<file path="config.mk">
export PLATFORM = ihp-sg13g2
export DESIGN_NAME = rice_partition_scheduler
export DESIGN_NICKNAME = d
export VERILOG_FILES = /design/src/rtl/rice_partition_scheduler.sv
export SDC_FILE = /design/constraint.sdc
export NUM_CORES = 2
export LEC_CHECK = 0
export BUFFER_PORTS_ARGS = -buffer_cell sg13g2_buf_2
export CAP_MARGIN = 25
export CORE_ASPECT_RATIO = 1.1
export CORE_MARGIN = 20
export CORE_UTILIZATION = 55
export DETAILED_ROUTE_END_ITERATION = 8
export GPL_TIMING_DRIVEN = 0
export PLACE_DENSITY = 0.77
export SLEW_MARGIN = 30
export SYNTH_ARGS = -nofsm -noshare
export SYNTH_HDL_FRONTEND = slang
export SYNTH_SLANG_ARGS = --single-unit
export TNS_END_PERCENT = 30
</file>
<file path="constraint.sdc">
create_clock -name iClock -period 2.4 [get_ports iClock]
set_clock_uncertainty 0.05 [all_clocks]
set_input_delay 0.48 -clock iClock [delete_from_list [all_inputs] [get_ports iClock]]
set_output_delay 0.48 -clock iClock [all_outputs]
set_load 0.005 [all_outputs]
</file>
<file path="src/rtl/rice_partition_scheduler.sv">
// ---------------------------------------------------------------------------
// rice_partition_scheduler
//
// Schedules the Rice bit-packer for one FLAC subframe residual stream.
// Incoming residuals are clamped and folded to unsigned values. They are
// buffered one partition at a time into two ping-pong banks. For each full
// bank the drain side does the following:
//   - picks a Rice parameter k from the partition sum,
//   - issues one parameter command,
//   - issues one code command per residual,
//   - issues a flush command after the last partition of the block.
//
// Optional feature (compile-time macro RICE_BITCOUNT_EN):
//   When defined, the block adds output oBitCount. It holds the total number
//   of bits emitted for the finished block and is valid while oDone pulses.
//
// Ports:
//   iClock        clock, every register updates on its rising edge
//   iReset        synchronous active-high reset
//   iValid        a residual is present on iResidual
//   iResidual     16-bit signed residual
//   iLast         marks the last residual of the block (qualified by iValid)
//   oReady        accepting residuals (registered)
//   oEnable       command strobe to the packer
//   oChangeParam  command: emit the 4-bit Rice parameter oRiceParam
//   oFlush        command: flush the partial word and close the block
//   oRiceParam    selected k (during the parameter command)
//   oTotal        code length: upper + k + 1
//   oUpper        u >> k (unary part)
//   oLower        (1 << k) | low k bits of u
//   oDone         one-cycle pulse in the cycle after the flush command
//   oBitCount     (RICE_BITCOUNT_EN only) total bits of the finished block
// ---------------------------------------------------------------------------
module rice_partition_scheduler #(
  parameter int PART_LOG2 = 6,
  parameter int MAX_K     = 14
) (
  input  logic        iClock,
  input  logic        iReset,
  input  logic        iValid,
  input  logic [15:0] iResidual,
  input  logic        iLast,
  output logic        oReady,
  output logic        oEnable,
  output logic        oChangeParam,
  output logic        oFlush,
  output logic [3:0]  oRiceParam,
  output logic [15:0] oTotal,
  output logic [15:0] oUpper,
  output logic [15:0] oLower,
  output logic        oDone
`ifdef RICE_BITCOUNT_EN
  ,
  output logic [31:0] oBitCount
`endif
);

  localparam int PART_SIZE = 1 << PART_LOG2;
  localparam int CW        = PART_LOG2 + 1;  // counts 0..PART_SIZE

  localparam logic [2:0] S_IDLE   = 3'd0;
  localparam logic [2:0] S_CHOOSE = 3'd1;
  localparam logic [2:0] S_PARAM  = 3'd2;
  localparam logic [2:0] S_CODES  = 3'd3;
  localparam logic [2:0] S_FLUSH  = 3'd4;
  localparam logic [2:0] S_DONE   = 3'd5;

  // ---------------------------------------------------------------------
  // Input clamp and fold
  // ---------------------------------------------------------------------
  logic [15:0] clamp;
  logic [14:0] in_u;

  always_comb begin
    if ($signed(iResidual) > 16'sd16383)       clamp = 16'h3FFF;
    else if ($signed(iResidual) < -16'sd16384) clamp = 16'hC000;
    else                                       clamp = iResidual;
    // A negative r gives -2r-1 == ~(2r). Only 15 bits survive the clamp.
    in_u = clamp[15] ? ~{clamp[13:0], 1'b0} : {clamp[13:0], 1'b0};
  end

  // ---------------------------------------------------------------------
  // Fill side
  // ---------------------------------------------------------------------
  logic          ready_q, ready_d;
  logic          fill_bank_q, fill_bank_d;
  logic [CW-1:0] cnt_q;
  logic [23:0]   acc_q;
  logic [1:0]    full_q, full_d;
  logic [CW-1:0] bcount_q [2];
  logic [23:0]   bsum_q   [2];
  logic [1:0]    blast_q;

  logic          accept;
  logic [CW-1:0] cnt_inc;
  logic [23:0]   acc_inc;
  logic          close;

  assign accept  = iValid & ready_q;
  assign cnt_inc = cnt_q + CW'(1);
  assign acc_inc = acc_q + 24'(in_u);
  // Reaching PART_SIZE and iLast on the same sample yield one close.
  assign close   = accept & ((cnt_inc == CW'(PART_SIZE)) | iLast);

  // ---------------------------------------------------------------------
  // Drain side
  // ---------------------------------------------------------------------
  logic [2:0]          state_q, state_d;
  logic                drain_bank_q, drain_bank_d;
  logic [3:0]          k_q, k_d;
  logic [CW-1:0]       idx_q, idx_d;
  logic [14:0]         rd_q;
  logic [PART_LOG2-1:0] rd_idx;

  logic [CW-1:0] drain_count;
  logic [23:0]   drain_sum;
  logic          last_code;

  assign drain_count = bcount_q[drain_bank_q];
  assign drain_sum   = bsum_q[drain_bank_q];
  assign last_code   = (state_q == S_CODES) && (idx_q == drain_count - CW'(1));

  // The fill side only sets a bank that is empty, and the drain side only
  // clears the bank it is reading. So both updates never hit the same bit.
  always_comb begin
    full_d = full_q;
    if (close)     full_d[fill_bank_q]  = 1'b1;
    if (last_code) full_d[drain_bank_q] = 1'b0;
    fill_bank_d = close ? ~fill_bank_q : fill_bank_q;
    ready_d     = ~full_d[fill_bank_d];
  end

  always_ff @(posedge iClock) begin
    if (iReset) begin
      ready_q     <= 1'b1;
      fill_bank_q <= 1'b0;
      cnt_q       <= '0;
      acc_q       <= '0;
    end else begin
      ready_q     <= ready_d;
      fill_bank_q <= fill_bank_d;
      if (close) begin
        cnt_q <= '0;
        acc_q <= '0;
      end else if (accept) begin
        cnt_q <= cnt_inc;
        acc_q <= acc_inc;
      end
    end
  end

  // Per-bank descriptor: occupancy plus the count, sum and last flag
  // captured at close.
  generate
    for (genvar gi = 0; gi < 2; gi++) begin : g_bank
      always_ff @(posedge iClock) begin
        if (iReset) begin
          full_q[gi]   <= 1'b0;
          bcount_q[gi] <= '0;
          bsum_q[gi]   <= '0;
          blast_q[gi]  <= 1'b0;
        end else begin
          full_q[gi] <= full_d[gi];
          if (close && (fill_bank_q == 1'(gi))) begin
            bcount_q[gi] <= cnt_inc;
            bsum_q[gi]   <= acc_inc;
            blast_q[gi]  <= iLast;
          end
        end
      end
    end
  endgenerate

  // Residual storage for both banks: the bank bit selects the upper half.
  // The read runs one index ahead of the code being emitted. PARAM fetches
  // entry 0, and each CODES cycle fetches the next entry.
  logic [14:0] mem [2*PART_SIZE];

  always_comb begin
    rd_idx = '0;
    if (state_q == S_CODES) rd_idx = PART_LOG2'(idx_q + CW'(1));
  end

  always_ff @(posedge iClock) begin
    if (accept) mem[{fill_bank_q, cnt_q[PART_LOG2-1:0]}] <= in_u;
    rd_q <= mem[{drain_bank_q, rd_idx}];
  end

  // Parameter choice: ge[gi] is set when count << gi fits within the sum.
  // The predicate is monotone, so the highest set bit gives the largest k.
  logic [MAX_K:0] ge;
  logic [3:0]     k_sel;

  generate
    for (genvar gi = 0; gi <= MAX_K; gi++) begin : g_kcmp
      assign ge[gi] = ((32'(drain_count) << gi) <= 32'(drain_sum));
    end
  endgenerate

  always_comb begin
    k_sel = 4'd0;
    for (int i = 0; i <= MAX_K; i++) begin
      if (ge[i]) k_sel = 4'(i);
    end
  end

  always_comb begin
    state_d      = state_q;
    drain_bank_d = drain_bank_q;
    k_d          = k_q;
    idx_d        = idx_q;
    case (state_q)
      S_IDLE:   if (full_q[drain_bank_q]) state_d = S_CHOOSE;
      S_CHOOSE: begin
        k_d     = k_sel;
        state_d = S_PARAM;
      end
      S_PARAM: begin
        idx_d   = '0;
        state_d = S_CODES;
      end
      S_CODES: begin
        if (last_code) begin
          drain_bank_d = ~drain_bank_q;
          state_d      = blast_q[drain_bank_q] ? S_FLUSH : S_IDLE;
        end else begin
          idx_d = idx_q + CW'(1);
        end
      end
      S_FLUSH:  state_d = S_DONE;
      S_DONE:   state_d = S_IDLE;
      default:  state_d = S_IDLE;
    endcase
  end

  always_ff @(posedge iClock) begin
    if (iReset) begin
      state_q      <= S_IDLE;
      drain_bank_q <= 1'b0;
      k_q          <= '0;
      idx_q        <= '0;
    end else begin
      state_q      <= state_d;
      drain_bank_q <= drain_bank_d;
      k_q          <= k_d;
      idx_q        <= idx_d;
    end
  end

  // ---------------------------------------------------------------------
  // Command outputs
  // ---------------------------------------------------------------------
  logic [15:0] code_u, code_upper, code_lower, code_total, low_mask;

  always_comb begin
    code_u     = {1'b0, rd_q};
    low_mask   = (16'd1 << k_q) - 16'd1;
    code_upper = code_u >> k_q;
    code_lower = (16'd1 << k_q) | (code_u & low_mask);
    code_total = code_upper + 16'(k_q) + 16'd1;
  end

  assign oReady       = ready_q;
  assign oEnable      = (state_q == S_PARAM) || (state_q == S_CODES) || (state_q == S_FLUSH);
  assign oChangeParam = (state_q == S_PARAM);
  assign oFlush       = (state_q == S_FLUSH);
  assign oRiceParam   = (state_q == S_PARAM) ? k_q : 4'd0;
  assign oTotal       = (state_q == S_CODES) ? code_total : 16'd0;
  assign oUpper       = (state_q == S_CODES) ? code_upper : 16'd0;
  assign oLower       = (state_q == S_CODES) ? code_lower : 16'd0;
  assign oDone        = (state_q == S_DONE);

`ifdef RICE_BITCOUNT_EN
  // The running bit total covers the 4-bit parameter field and every code.
  // The total is latched at flush, so it is stable while oDone pulses.
  logic [31:0] bitcnt_q;
  logic [31:0] bitcount_q;

  always_ff @(posedge iClock) begin
    if (iReset) begin
      bitcnt_q   <= '0;
      bitcount_q <= '0;
    end else begin
      case (state_q)
        S_PARAM: bitcnt_q <= bitcnt_q + 32'd4;
        S_CODES: bitcnt_q <= bitcnt_q + 32'(code_total);
        S_FLUSH: begin
          bitcount_q <= bitcnt_q;
          bitcnt_q   <= '0;
        end
        default: ;
      endcase
    end
  end

  assign oBitCount = bitcount_q;
`endif

endmodule

</file>
==> flow_summary_export.csv <==
group,metric,value,unit
worst_setup_path,cpMaxStageDelayCell,"o21ai_1",
placed_design,portBuffers,69,
clocking,cts_buffers,337,
worst_setup_path,cp.arrival,3.22,ns
clocking,cts_tree,"done",
final_layout,drive_above_1_share,0.114,
sta,fmax,0.323,GHz
sta,finalCriticalPeriod,3.10,ns
drt,drt_iter0_markers,11600,
outcome,status,"finished with violations",
grt,grt_pass1_wl,819000,um
drt,dr.pass1.iters,7,
logic_synthesis,syn_area_per_cell,21.4,um2
sta,drv_fanout,4,
power,power,0.0854,W
worst_setup_path,cp-start-kind,"register",
drt,routedWlPerCell,54.2,um
sta,hold_violations,0,
power,cellPowerDensity,374,nW/um2
sta,finalCritPeriodShare,1.29,
hold_path,hold_class,"input port to register",
clocking,cts_max_level,6,
drt,dr_wl_metal4,120000,um
sta,holdWs,0.187,ns
die,rows,157,
logic_synthesis,synthTopCellsByArea,"dfrbpq_1 56%, mux4_1 12%, mux2_1 8.7%",
die,num_tap_cells,0,
clocking,clk_latency,0.47,ns
logic_synthesis,ys_warn_count,1,
grt,grt_max_degree,17,
die,die_h,638,um
placed_design,hpwl,474000,um
drt,via_count,88700,
logic_synthesis,syn_area,179000,um2
worst_setup_path,endpoint_kind,"register",
final_layout,fillCellCount,12500,
clocking,path_clk_slew,0.02,ns
placed_design,gp_congestion,0.606,
sta,setup-violations-final,382,
worst_setup_path,crit_chain,"nor2b_2 -> and2_1 -> buf_8 -> nand2b_1 -> buf_8 -> buf_16 -> buf_16 -> buf_8 -> buf_16 -> buf_1 -> mux4_1 -> nand2_1 -> nand3_1 -> o21ai_1 -> nand2_1 -> o21ai_1 -> nand2_1 -> o21ai_1 -> o21ai_1",
sta,worst_slack,-0.698,ns
sta,worst_slew_pin_slew,0.874,ns
die,die_w,584,um
die,start_util,0.555,
grt,antenna_found_initial,10,
final_layout,design_area,228000,um2
worst_setup_path,crit_top_cell,"o21ai_1",
clocking,cts_max_path_buffers,4,
worst_setup_path,crit_type,"register to register",
clocking,cts-root-buf,"buf_16",
logic_synthesis,synth_cells,8372,
logic_synthesis,ys_ff_latch,2048,
grt,track_usage,0.206,
drt,wl_metal3,256000,um
power,vdd_drop_max,23.4,mV
placed_design,pre_cts_ws,-3.70,ns
logic_synthesis,synthDistinctLibCells,40,
drt,via_per_inst,7.47,
drt,metal2Wirelength,254000,um
grt,grt_overflow,0,
power,leakagePower,7920,nW
sta,rsz0062_at_grt,"yes",
worst_setup_path,worstPathMaxFanout,4,
worst_setup_path,crit_buf_inv,7,
clocking,cts.sinks,2048,
job,drv_cap,0,
logic_synthesis,synth_top_area_cell,"dfrbpq_1",
die,die_area,373000,um2
sta,slew-limit-headroom,0.651,
drt,routed_wl,643000,um
grt,grt_pass1_vias,79100,
worst_setup_path,critical-path-top-delay-family,"compound AO/OA/AOI/OAI gates",
drt,drc,0,
logic_synthesis,ys_seq_area_frac,0.560,
clocking,ctsHoldBuffers,0,
logic_synthesis,synth_top_cell_area_share,0.560,
final_layout,area.growth.synth_to_final,27.4,%
die,core,323000,um2
outcome,violations,"fanout limit, setup timing",
worst_setup_path,max_stage_delay,0.48,ns
worst_setup_path,crit_required,2.53,ns
sta,slew_viol_final,0,
drt,postRouteAntennaNets,0,
die,pin_count,77,
final_layout,finalNetCount,11900,
final_layout,postLayoutCoreUtil,0.707,
placed_design,dpl-instance-area,200000,um2
==> cell usage after synthesis (all sizes together) <==
| cell type | number |
|---|---|
| nand2 | 1520 |
| buf | 1015 |
| or4 | 5 |
| xnor2 | 77 |
| a21o | 31 |
| tielo | 1 |
| and3 | 6 |
| nand3 | 94 |
| and2 | 61 |
| nor3 | 80 |
| nand3b | 7 |
| nor4 | 16 |
| o21ai | 1310 |
| mux4 | 577 |
| nor2 | 278 |
| nand4 | 10 |
| nand2b | 42 |
| xor2 | 13 |
| tiehi | 1 |
| dfrbpq | 2048 |
| inv | 33 |
| or2 | 16 |
| mux2 | 860 |
| a221oi | 33 |
| a22oi | 31 |
| nor2b | 42 |
| or3 | 1 |
| a21oi | 164 |
==> repair_timing <==
action | CTS | global route
pin swaps | 84 | 107
hold endpoints to repair | 0 | 0
gates resized for setup | 1050 | 428
setup endpoints to repair | 1583 | 1135
setup buffers | 148 | 169
==> logic make-up after synthesis <==
group	after synthesis	synth area share
AND/OR/NAND/NOR	2178	0.0936
flip-flops	2048	0.560
other	2	0.0000811
AO/OA/AOI/OAI	1569	0.0815
XOR/XNOR	90	0.00730
buffers and inverters	1048	0.0472
multiplexers	1437	0.210
==> final timing paths <==
path | start | endpoint | slack (ns) | cells after the start
worst min-delay path | iLast | blast_q[0] | 0.19 | 3
worst min register to register | mem[1][1] | mem[1][1] | 0.23 | 2
worst max-delay path | state_q[1] | rd_q[12] | -0.70 | 19
worst max register to register | state_q[1] | rd_q[12] | -0.70 | 19
==> per-stage QoR <==
step,cells,TNS (ns)
2_1_floorplan,10400,-0.0951
3_3_place_gp,10500,-524.26
3_5_place_dp,11200,-1096.40
4_1_cts,11700,-19.41
5_1_grt,11900,-25.22
6_report,11900,-31.11
==> routing by layer <==
layer   track usage  part of all wire
Metal2        0.452              0.39
Metal3        0.309              0.40
Metal5      0.00573             0.021
Metal4       0.0765              0.19
==> cell type report <==
| cell class | count | area, um2 | share of cell area |
|---|---|---|---|
| diodes | 20 | 109 | 0.000477 |
| plain buffers | 989 | 11200 | 0.0491 |
| clock buffers | 337 | 15300 | 0.0670 |
| inverters | 33 | 192 | 0.000843 |
| multi-input cells | 5274 | 70800 | 0.310 |
| flip-flops and latches | 2048 | 100000 | 0.440 |
| tie cells | 2049 | 14900 | 0.0652 |
| repair buffers | 1120 | 15400 | 0.0675 |
==> cell usage in the layout, fill, tap and decap left out, types with 141 or more instances in the layout <==
master / count
a21oi_1: 141
buf_8: 172
mux4_1: 577
tiehi: 2048
nor2_1: 262
dfrbpq_1: 2043
buf_16: 517
buf_1: 1255
nand2_1: 1475
o21ai_1: 1310
mux2_1: 837
buf_2: 371
==> power breakdown <==
part | total, W | internal, W | switching [W]
Combinational | 0.00625 | 0.00227 | 0.00398
Clock | 0.0315 | 0.0205 | 0.0110
Sequential | 0.0477 | 0.0474 | 0.000333
==> tightest hold or removal path: cells and delay by family <==
kind	cells	cell delay (ns)
AO/OA/AOI/OAI	1	0.05
AND/OR/NAND/NOR	1	0.04
buffers and inverters	1	0.08
==> state kept, by name (all words and copies together), names as in the netlist, named ones only <==
signal	cells
acc_q	24
full_q	2
cnt_q	7
rd_q	15
bsum_q	46
mem	1920
k_q	4
oReady	1
fill_bank_q	1
blast_q	2
drain_bank_q	1
bcount_q	14
idx_q	7
state_q	3
Note: power is estimated with default switching activity, not from simulation.
